### src/rtl/lpif_x8_asym2_quarter_master_gearbox_if.sv
// ---------------------------------------------------------------------------
// lpif_x8_asym2_quarter_master_gearbox_if
//
// Bundles the LPIF-side and PHY-side signals of the master-end quarter-rate
// gearbox. The clock and reset are not part of the bundle.
//
// Signals:
//   tx_online           TX enable (online, delayed by auto-sync)
//   rx_online           RX enable
//   dstrm_beat          downstream LPIF beat, one per clock while tx_online
//   tx_downstream_data  packed PHY word, beat k at [BEAT_W*k +: BEAT_W]
//   tx_downstream_push  one-cycle strobe qualifying tx_downstream_data
//   tx_phase            slot index the next downstream beat lands in
//   rx_upstream_data    received packed PHY word
//   rx_upstream_push    one-cycle strobe qualifying rx_upstream_data
//   ustrm_beat          unpacked upstream LPIF beat
//   ustrm_beat_vld      high while ustrm_beat carries a beat
//   rx_overflow         sticky: a word arrived before the previous one drained
//
// Modports:
//   master  the gearbox itself (master end of the link)
//   slave   the surrounding adapter / concat logic driving the gearbox
// ---------------------------------------------------------------------------
interface lpif_x8_asym2_quarter_master_gearbox_if #(
    parameter int BEAT_W = 145,
    parameter int RATIO  = 4
);
    localparam int WORD_W = BEAT_W * RATIO;
    localparam int PH_W   = (RATIO > 1) ? $clog2(RATIO) : 1;

    logic                tx_online;
    logic                rx_online;
    logic [BEAT_W-1:0]   dstrm_beat;
    logic [WORD_W-1:0]   tx_downstream_data;
    logic                tx_downstream_push;
    logic [PH_W-1:0]     tx_phase;
    logic [WORD_W-1:0]   rx_upstream_data;
    logic                rx_upstream_push;
    logic [BEAT_W-1:0]   ustrm_beat;
    logic                ustrm_beat_vld;
    logic                rx_overflow;

    modport master (
        input  tx_online, rx_online, dstrm_beat, rx_upstream_data, rx_upstream_push,
        output tx_downstream_data, tx_downstream_push, tx_phase,
               ustrm_beat, ustrm_beat_vld, rx_overflow
    );

    modport slave (
        output tx_online, rx_online, dstrm_beat, rx_upstream_data, rx_upstream_push,
        input  tx_downstream_data, tx_downstream_push, tx_phase,
               ustrm_beat, ustrm_beat_vld, rx_overflow
    );
endinterface

### src/rtl/lpif_x8_asym2_quarter_master_gearbox.sv
// ---------------------------------------------------------------------------
// lpif_x8_asym2_quarter_master_gearbox
//
// Master-end gearbox between the LPIF adapter (full rate, one 145-bit beat
// per clock) and the quarter-rate PHY concat block (one 580-bit word per
// four clocks).
//   TX: four consecutive beats are packed into one word, oldest beat in the
//       least-significant slot, and pushed for one cycle.
//   RX: each received word is replayed as four sequential beats, beat 0 in
//       the cycle after the push. A push arriving while beats are still
//       pending replaces the word and raises the sticky rx_overflow.
//
// Ports:
//   clk_wr  single clock for all logic
//   rst_wr  asynchronous, active-high reset
//   lnk     gearbox bundle (master modport), see the interface file
//
// Build option:
//   LPIF_GEARBOX_IDLE_SUPPRESS_EN - when defined, an all-idle word (every
//   beat with valid=0 and dvalid=0) is not pushed on TX, and is replayed
//   with ustrm_beat_vld=0 on RX.
// ---------------------------------------------------------------------------
module lpif_x8_asym2_quarter_master_gearbox #(
    parameter int BEAT_W = 145,
    parameter int RATIO  = 4
) (
    input  logic clk_wr,
    input  logic rst_wr,
    lpif_x8_asym2_quarter_master_gearbox_if.master lnk
);
    localparam int              WORD_W  = BEAT_W * RATIO;
    localparam int              PH_W    = (RATIO > 1) ? $clog2(RATIO) : 1;
    localparam logic [PH_W-1:0] LAST_PH = PH_W'(RATIO - 1);

`ifdef LPIF_GEARBOX_IDLE_SUPPRESS_EN
    localparam int DVALID_BIT = 136;
    localparam int VALID_BIT  = 138;

    // A word is idle when no beat carries valid or dvalid.
    function automatic logic word_is_idle(input logic [WORD_W-1:0] w);
        word_is_idle = 1'b1;
        for (int k = 0; k < RATIO; k++) begin
            if (w[k*BEAT_W + VALID_BIT] || w[k*BEAT_W + DVALID_BIT])
                word_is_idle = 1'b0;
        end
    endfunction
`endif

    // -----------------------------------------------------------------------
    // TX: slot capture (p0) -> packed word register (p1)
    // -----------------------------------------------------------------------
    logic [PH_W-1:0]   tx_phase_p0;
    logic [BEAT_W-1:0] slot_p0 [RATIO-1];
    logic [WORD_W-1:0] tx_word;
    logic [WORD_W-1:0] tx_data_p1;
    logic              tx_push_p1;

    // The last beat of a word goes straight into the packed word, so only
    // RATIO-1 slots are ever held.
    always_comb begin
        tx_word = '0;
        for (int k = 0; k < RATIO - 1; k++)
            tx_word[k*BEAT_W +: BEAT_W] = slot_p0[k];
        tx_word[(RATIO-1)*BEAT_W +: BEAT_W] = lnk.dstrm_beat;
    end

    always_ff @(posedge clk_wr or posedge rst_wr) begin
        if (rst_wr) begin
            tx_phase_p0 <= '0;
            for (int k = 0; k < RATIO - 1; k++)
                slot_p0[k] <= '0;
            tx_data_p1  <= '0;
            tx_push_p1  <= 1'b0;
        end else if (!lnk.tx_online) begin
            // Going offline drops any partial word. A push registered on the
            // previous edge has already been presented for its one cycle.
            tx_phase_p0 <= '0;
            for (int k = 0; k < RATIO - 1; k++)
                slot_p0[k] <= '0;
            tx_push_p1  <= 1'b0;
        end else begin
            tx_push_p1 <= 1'b0;
            if (tx_phase_p0 == LAST_PH) begin
                tx_phase_p0 <= '0;
                for (int k = 0; k < RATIO - 1; k++)
                    slot_p0[k] <= '0;
`ifdef LPIF_GEARBOX_IDLE_SUPPRESS_EN
                if (!word_is_idle(tx_word)) begin
                    tx_data_p1 <= tx_word;
                    tx_push_p1 <= 1'b1;
                end
`else
                tx_data_p1 <= tx_word;
                tx_push_p1 <= 1'b1;
`endif
            end else begin
                tx_phase_p0 <= tx_phase_p0 + PH_W'(1);
                for (int k = 0; k < RATIO - 1; k++) begin
                    if (tx_phase_p0 == PH_W'(k))
                        slot_p0[k] <= lnk.dstrm_beat;
                end
            end
        end
    end

    assign lnk.tx_phase           = tx_phase_p0;
    assign lnk.tx_downstream_data = tx_data_p1;
    assign lnk.tx_downstream_push = tx_push_p1;

    // -----------------------------------------------------------------------
    // RX: holding register (p0) -> emitted beat register (p1)
    // -----------------------------------------------------------------------
    logic [WORD_W-1:0] rx_hold_p0;
    logic [PH_W-1:0]   rx_idx_p0;    // next beat of rx_hold_p0 to emit
    logic              rx_busy_p0;   // beats of rx_hold_p0 still pending
    logic [BEAT_W-1:0] rx_sel_beat;
    logic [BEAT_W-1:0] rx_beat_p1;
    logic              rx_vld_p1;
    logic              rx_ovf;
`ifdef LPIF_GEARBOX_IDLE_SUPPRESS_EN
    logic              rx_quiet_p0;  // held word is all idle: replay with vld low
`endif

    always_comb begin
        rx_sel_beat = '0;
        for (int k = 0; k < RATIO; k++) begin
            if (rx_idx_p0 == PH_W'(k))
                rx_sel_beat = rx_hold_p0[k*BEAT_W +: BEAT_W];
        end
    end

    always_ff @(posedge clk_wr or posedge rst_wr) begin
        if (rst_wr) begin
            rx_hold_p0  <= '0;
            rx_idx_p0   <= '0;
            rx_busy_p0  <= 1'b0;
            rx_beat_p1  <= '0;
            rx_vld_p1   <= 1'b0;
            rx_ovf      <= 1'b0;
`ifdef LPIF_GEARBOX_IDLE_SUPPRESS_EN
            rx_quiet_p0 <= 1'b0;
`endif
        end else if (!lnk.rx_online) begin
            rx_hold_p0  <= '0;
            rx_idx_p0   <= '0;
            rx_busy_p0  <= 1'b0;
            rx_beat_p1  <= '0;
            rx_vld_p1   <= 1'b0;
            rx_ovf      <= 1'b0;
`ifdef LPIF_GEARBOX_IDLE_SUPPRESS_EN
            rx_quiet_p0 <= 1'b0;
`endif
        end else if (lnk.rx_upstream_push) begin
            // Beat 0 is taken straight from the incoming word so it appears
            // in the very next cycle; a push on the cycle beat RATIO-1 is
            // presented finds busy already low and is seamless.
            if (rx_busy_p0)
                rx_ovf <= 1'b1;
            rx_hold_p0 <= lnk.rx_upstream_data;
            rx_beat_p1 <= lnk.rx_upstream_data[BEAT_W-1:0];
            rx_idx_p0  <= PH_W'(1);
            rx_busy_p0 <= (RATIO > 1);
`ifdef LPIF_GEARBOX_IDLE_SUPPRESS_EN
            rx_quiet_p0 <= word_is_idle(lnk.rx_upstream_data);
            rx_vld_p1   <= !word_is_idle(lnk.rx_upstream_data);
`else
            rx_vld_p1  <= 1'b1;
`endif
        end else if (rx_busy_p0) begin
            rx_beat_p1 <= rx_sel_beat;
            rx_idx_p0  <= rx_idx_p0 + PH_W'(1);
            rx_busy_p0 <= (rx_idx_p0 != LAST_PH);
`ifdef LPIF_GEARBOX_IDLE_SUPPRESS_EN
            rx_vld_p1  <= !rx_quiet_p0;
`else
            rx_vld_p1  <= 1'b1;
`endif
        end else begin
            rx_beat_p1 <= '0;
            rx_vld_p1  <= 1'b0;
        end
    end

    assign lnk.ustrm_beat     = rx_beat_p1;
    assign lnk.ustrm_beat_vld = rx_vld_p1;
    assign lnk.rx_overflow    = rx_ovf;

endmodule

### src/flat_wrapper.sv
// flat-port wrapper written by rule: the top's interface ports become plain ports
module lpif_x8_asym2_quarter_master_gearbox_flat 
#(
    parameter int BEAT_W = 145,
    parameter int RATIO  = 4
)
  (clk_wr, rst_wr, lnk_tx_online, lnk_rx_online, lnk_dstrm_beat, lnk_rx_upstream_data, lnk_rx_upstream_push, lnk_tx_downstream_data, lnk_tx_downstream_push, lnk_tx_phase, lnk_ustrm_beat, lnk_ustrm_beat_vld, lnk_rx_overflow);
  lpif_x8_asym2_quarter_master_gearbox_if #(.BEAT_W(BEAT_W), .RATIO(RATIO)) lnk_i ();
  input  logic clk_wr;
  input  logic rst_wr;
  input wire logic [$bits(lnk_i.tx_online)-1:0] lnk_tx_online;
  input wire logic [$bits(lnk_i.rx_online)-1:0] lnk_rx_online;
  input wire logic [$bits(lnk_i.dstrm_beat)-1:0] lnk_dstrm_beat;
  input wire logic [$bits(lnk_i.rx_upstream_data)-1:0] lnk_rx_upstream_data;
  input wire logic [$bits(lnk_i.rx_upstream_push)-1:0] lnk_rx_upstream_push;
  output wire logic [$bits(lnk_i.tx_downstream_data)-1:0] lnk_tx_downstream_data;
  output wire logic [$bits(lnk_i.tx_downstream_push)-1:0] lnk_tx_downstream_push;
  output wire logic [$bits(lnk_i.tx_phase)-1:0] lnk_tx_phase;
  output wire logic [$bits(lnk_i.ustrm_beat)-1:0] lnk_ustrm_beat;
  output wire logic [$bits(lnk_i.ustrm_beat_vld)-1:0] lnk_ustrm_beat_vld;
  output wire logic [$bits(lnk_i.rx_overflow)-1:0] lnk_rx_overflow;
  assign lnk_i.tx_online = lnk_tx_online;
  assign lnk_i.rx_online = lnk_rx_online;
  assign lnk_i.dstrm_beat = lnk_dstrm_beat;
  assign lnk_i.rx_upstream_data = lnk_rx_upstream_data;
  assign lnk_i.rx_upstream_push = lnk_rx_upstream_push;
  assign lnk_tx_downstream_data = lnk_i.tx_downstream_data;
  assign lnk_tx_downstream_push = lnk_i.tx_downstream_push;
  assign lnk_tx_phase = lnk_i.tx_phase;
  assign lnk_ustrm_beat = lnk_i.ustrm_beat;
  assign lnk_ustrm_beat_vld = lnk_i.ustrm_beat_vld;
  assign lnk_rx_overflow = lnk_i.rx_overflow;
  lpif_x8_asym2_quarter_master_gearbox #(.BEAT_W(BEAT_W), .RATIO(RATIO)) u_core (.clk_wr(clk_wr), .rst_wr(rst_wr), .lnk(lnk_i));
endmodule
### config.mk
export PLATFORM = ihp-sg13g2
export DESIGN_NAME = lpif_x8_asym2_quarter_master_gearbox_flat
export DESIGN_NICKNAME = d
export VERILOG_FILES = /design/src/rtl/lpif_x8_asym2_quarter_master_gearbox_if.sv /design/src/rtl/lpif_x8_asym2_quarter_master_gearbox.sv /design/src/flat_wrapper.sv
export SDC_FILE = /design/constraint.sdc
export NUM_CORES = 2
export LEC_CHECK = 0
export ABC_AREA = 1
export BUFFER_PORTS_ARGS = -buffer_cell sg13g2_buf_4
export CAP_MARGIN = 20
export CELL_PAD_IN_SITES_DETAIL_PLACEMENT = 0
export CELL_PAD_IN_SITES_GLOBAL_PLACEMENT = 1
export CORE_UTILIZATION = 46
export DETAILED_ROUTE_END_ITERATION = 8
export PLACE_DENSITY_LB_ADDON = 0.1
export SLEW_MARGIN = 10
export SYNTH_ARGS = -nofsm -noshare
export SYNTH_HDL_FRONTEND = slang
export SYNTH_SLANG_ARGS = --single-unit
export TNS_END_PERCENT = 1
### constraint.sdc
create_clock -name clk_wr -period 40.1 [get_ports clk_wr]
set_input_delay 2.005 -clock clk_wr [delete_from_list [all_inputs] [get_ports clk_wr]]
set_output_delay 2.005 -clock clk_wr [all_outputs]
set_load 0.01 [all_outputs]
Yosys cells after proc, flatten, opt, wreduce, memory -nomap -nowiden

Cells that the tools add are included.

Register bits after elaboration: 1748
Bits of input ports: 730
Output and inout port bits: 730
Word-level logic and storage cells: 61

Add/sub/neg operators: 2
Equality and inequality tests: 13
Mux-type cells: 30
Reduce and logical (&&, ||, !) cells: 4

Operator list:

| operator              | number |
|---|---|
| $mux W145             | 10 |
| $mux W580             | 2 |
| $mux W435             | 2 |
| $ne A3 B1 Y1 const B  | 4 |
| $mux W1               | 11 |
| $mux W2               | 5 |
| $eq A2 B2 Y1 const B  | 4 |
| $add A2 B1 Y2 const B | 2 |
| $eq A2 B1 Y1 const B  | 2 |
| $logic_not A2 Y1      | 2 |
| $ne A2 B1 Y1 const B  | 2 |
| $reduce_and A2 Y1     | 2 |
| $ne A2 B2 Y1 const B  | 1 |

Longest topological paths before layout

Depth after elaboration: 8
Depth in mapped cells: 11
Gate-level depth less buffers: 7

Worst setup path before layout

Ideal clock, no wire load.

Kind: input port to flip-flop
From: input port lnk_tx_online
To: register u_core.slot_p0[313] in the netlist's numbering
Library setup time: 127 ps
Data arrival time: 2624 ps
Data required time: 39973 ps
Setup slack: 37350 ps
Stages: 9
Path through: inv_4 a21oi_2 buf_8 nor2b_2 buf_8 buf_16 buf_16 nand2_1 o21ai_1

Word-level cells in the longest chain between the ends: 1

RTL lines:

| what                                                | line                                        | text |
|---|---|---|
| start: declaration                                  | flat_wrapper.sv:11                          | `input wire logic [$bits(lnk_i.tx_online)-1:0] lnk_tx_online;` |
| $ne A3 B1 Y1 (no line) or $mux W435 (tied branches) | n/a                                         |  |
| end signal: indexed assignment                      | lpif_x8_asym2_quarter_master_gearbox.sv:100 | `slot_p0[k] <= lnk.dstrm_beat;` |
| end: declaration                                    | lpif_x8_asym2_quarter_master_gearbox.sv:53  | `logic [BEAT_W-1:0] slot_p0 [RATIO-1];` |

Several ways; a longest one is shown, not always the timed one.
A chain may end at the register's enable or synchronous reset.

==> results <==
- The finished cells cover 168000 um^2.
- The floorplan has 143 rows.
- Summed over all failing endpoints, the final setup total negative slack is 0 ns.
- The post-synth design cell area is 136100 um^2.
- The largest family of logic cells by synthesized area is simple AND/OR/NAND/NOR gates.
- The number of antenna diodes in the final layout is 0.
- Of the cells placed in the final design, the portion with a size suffix greater than 1 is 0.2226.
- No sink is reached through more buffers than the 4 on the longest clock path.
- Setup repair after global routing left no endpoint under its margin.
- For flop-to-flop paths, the worst setup slack is 37.67 ns.
- The area growth from synthesis to layout is 23.44%.
- For this design, the slowest cell found on the critical path is sg13g2_buf_1.
- The mean number of vias per cell is 5.905.
- The number of pins exceeding their max-slew limit in the final report is 0.
- The synthesized design contains 1748 register bits.
- The headroom to the max-slew limit is 0.8607.
- Pin placement for this block handled 1460 I/O pins.
- Of the total synthesized cell area, the portion taken by XOR and XNOR cells is 0.
- Summing all placed instances gives a cell area of 155700 um^2.
- The area share of the leading cell type in the synthesized netlist is 0.6290.
- Summed over all layers, the routed wires come to 342.1 mm.
- The shortest clock period the worst path allows after layout is 4.295 ns.
- The vertical extent of the die is 579.0 um.
- The clock net in this run drives a total of 1748 sinks.
- The worst-case clock skew is 0.01446 ns.
- Detailed placement finished with a half-perimeter wire length of 284.5 mm.
- The worst register-to-register path ends at u_core.lnk.tx_downstream_data[552]$_DFFE_PP0P_.
- The checks that failed: fanout limit.
- The origin of the critical flop-to-flop path is u_core.lnk.tx_phase[0]$_DFF_PP0_.
- STA puts the critical path data required time at 40.37 ns.
- The flow ran to the end, but the final reports show violations.
- The area enclosed by the die boundary is 335300 um^2.
- The final hold violation count is 0.
- TritonCTS built the clock tree.
- The total via count after detailed routing is 53267.
- The area fraction in compound gates after synthesis is 0.06808.
- The top cell types in the final layout, fill and taps aside, are sg13g2_dfrbpq_1, sg13g2_buf_4, sg13g2_nand2_1, sg13g2_o21ai_1, sg13g2_buf_1.
- The number of port buffers is 1459.
- The worst-case IR drop observed on VDD is 0.0008994 V.
- The worst register-to-register path has a depth of 10.
- The pre-CTS setup slack is 35.26 ns.
- The routed wirelength normalized by instance count is 37.92 um.
- At the pin with the least slew margin, the transition time is 0.3494 ns.
- The number of nets at the end of the flow is 9747.
- The number of buffers inserted by hold repair at cts is 0.
- The via count of the first global-routing pass is 57035.
- The root buffer cell is sg13g2_buf_16.
- The post-synthesis sequential area ratio is 0.6290.
- The initial utilization of the core area, before any placement, comes to 0.4635.
- In this run the worst hold path is classified as flip-flop to flip-flop.
- The pin count of the biggest net entering global routing is 17.
- The design draws 0.004802 W.
- The element type at the critical path end is an asynchronous set/reset pin.
- The CTS clock-pin slew for the worst setup and hold paths is 0.02 ns.
- The initial antenna violation count is 0.
- The post-CTS setup repair buffer count is 0.
- Traced cell by cell, the critical path runs through buf_4, inv_1, buf_1, buf_1, buf_1, buf_1, buf_1, buf_1, buf_1, buf_1, buf_1, buf_1.
- The total grt overflow is 0.
- The post-synthesis share of cell area spent on and, or, nand and nor gates is 0.1434.
- The power density over cell area is 28.57 nW/um^2.
- For the worst-skew pair, the clock arrives at the later sink with an insertion delay of 0.45 ns.
- Setup violations remaining at the end of the flow were counted as 0.
- The chip width is 579.0 um.
- Dividing the final minimum period by the clock period gives 0.1071.
- The post-synthesis instance total is 6845.
- In the routed design, unresolved DRC markers number 0.
- For this run, the slowest stage of the critical path takes 0.30 ns.
- The number of detailed-routing iterations run before antenna repair is 5.
- The unique cell type count in the Yosys netlist is 20.
- The max-fanout violation count is 1.
- The beginning of the critical path is rst_wr.
- The count of inserted tapcells is 0.
- The number of H-tree branching levels is 5.
- For this run, the total global-route usage over all layers was measured as 0.1274.
- The worst setup path category is input pin to asynchronous set/reset pin.
- The global-route wire length before repair is 480.1 mm.
- At the end of routability-driven placement, the weighted congestion stood at 0.6138.
- Data on the critical path arrives at its endpoint at 4.57 ns.
- The number of gates resized after CTS was 0.
- After synthesis, the cell types taking the most area are sg13g2_dfrbpq_1, sg13g2_mux2_1, sg13g2_nand2_1.
- The library cell used most frequently in the layout, excluding fill and tap cells, is sg13g2_dfrbpq_1.
- The worst setup margin is 35.81 ns.
- By instance count, the cell type seen most on the critical path is sg13g2_buf_1.
- The cell type with the highest aggregate area in the netlist is sg13g2_dfrbpq_1.
- The number of warnings printed during yosys synthesis is 1.
- The post-synth net total is 7575.
- The worst setup path is launched from an input pin.
- The number of nets with antenna violations after routing is 0.
- In this run the standard cell core region covers 293700 um^2.
- Summed over all cells, the static leakage comes to 9210 nW.
- The number of DRC violations after detailed-routing iteration 0 is 2761.
- The worst hold slack is 0.2835 ns.
- Counting the buffers created by CTS gives 268.
- The maximum clock rate is 232.8 MHz.
- The multiplexer share of the synthesized area is 0.07730.
- The number of violations of the max-capacitance limit is 0.
- The mean instance size in the synthesized netlist is 19.89 um^2.
- In this run the worst setup path terminates at u_core.lnk.tx_downstream_data[500]$_DFFE_PP0P_.
- In this run the worst path has a maximum fanout of 8.
-- routing by layer --
layer / global-route usage / vias to the layer above / share of wire / wire length [um]
Metal1: - / 27640 / - / -
Metal2: 0.2821 / 24859 / 0.48 / 165600
Metal3: 0.2275 / 756 / 0.49 / 168300
Metal4: 0.002840 / 12 / 0.022 / 7467
Metal5: 0.0008451 / - / 0.0020 / 677
-- sequential cells by signal, indices dropped and copies added, names as in the netlist --
| register | count |
|---|---|
| u_core.lnk.rx_overflow | 1 |
| u_core.lnk.tx_downstream_data | 580 |
| u_core.lnk.tx_downstream_push | 1 |
| u_core.lnk.tx_phase | 2 |
| u_core.lnk.ustrm_beat | 145 |
| u_core.lnk.ustrm_beat_vld | 1 |
| u_core.rx_busy_p0 | 1 |
| u_core.rx_hold_p0 | 580 |
| u_core.rx_idx_p0 | 2 |
| u_core.slot_p0 | 435 |
-- stage by stage --
step | std cells | util
global route | 9021 | 0.5722
detailed placement | 8747 | 0.5300
finish | 9021 | 0.5722
floorplan | 6845 | -
CTS | 9021 | 0.5722
global placement | 8747 | 0.5300
-- cell families (layout without fill, tap and decap cells) --
kind of cell / after synthesis / in the layout
DFF: 1748 / 1748
and+or+nand+nor: 2482 / 2482
muxes: 580 / 580
AOI/OAI and AO/OA: 1021 / 1021
buffers and inverters: 1014 / 3190
-- synth_stat cells --
master and instances:
sg13g2_dfrbpq_1 1748, sg13g2_nand2_1 1423, sg13g2_o21ai_1 1019, sg13g2_inv_1 584, sg13g2_mux2_1 580, sg13g2_nor2_1 537, sg13g2_nand2_2 180, sg13g2_buf_4 157
sg13g2_buf_8 149, sg13g2_nor3_1 145, sg13g2_nor2b_1 106, sg13g2_buf_2 89, sg13g2_nor2_2 49, sg13g2_nor2b_2 40, sg13g2_buf_16 30, sg13g2_inv_4 4
sg13g2_nand3_1 2, sg13g2_a21oi_1 1, sg13g2_a21oi_2 1, sg13g2_inv_2 1
-- worst min path at each step --
stage	startpoint	endpoint	cells past startpoint	slack [ns]
after floorplan	u_core.slot_p0[429]$_DFFE_PP0P_	u_core.slot_p0[429]$_DFFE_PP0P_	2	0.27
after global placement	u_core.slot_p0[174]$_DFFE_PP0P_	u_core.slot_p0[174]$_DFFE_PP0P_	2	0.28
after detailed placement	u_core.slot_p0[237]$_DFFE_PP0P_	u_core.slot_p0[237]$_DFFE_PP0P_	2	0.28
after CTS	u_core.slot_p0[237]$_DFFE_PP0P_	u_core.slot_p0[237]$_DFFE_PP0P_	2	0.29
after global routing	u_core.slot_p0[414]$_DFFE_PP0P_	u_core.lnk.tx_downstream_data[124]$_DFFE_PP0P_	1	0.28
final	u_core.slot_p0[237]$_DFFE_PP0P_	u_core.slot_p0[237]$_DFFE_PP0P_	2	0.28
-- where the power goes --
part / switching, W / internal (W) / total, W
logic: 0.000252 / 0.000284 / 0.000537
clock network: 0.000517 / 0.000990 / 0.00151
registers: 0.0000942 / 0.00266 / 0.00275
-- worst max-delay path, delay by kind of cell --
family | cells | cell delay, ns
buf+inv | 12 | 2.55
-- final cells by class --
| class | instances | area (um^2) |
|---|---|---|
| fillers | 14983 | 125700 |
| clock inverters | 1 | 10.89 |
| repair buffers | 2327 | 27480 |
| flip-flops and latches | 1748 | 85630 |
| inverters | 589 | 3230 |
| multi-input cells | 4083 | 39310 |
| clock buffers | 273 | 12380 |
No activity file was read; power rests on OpenSTA's default activity.
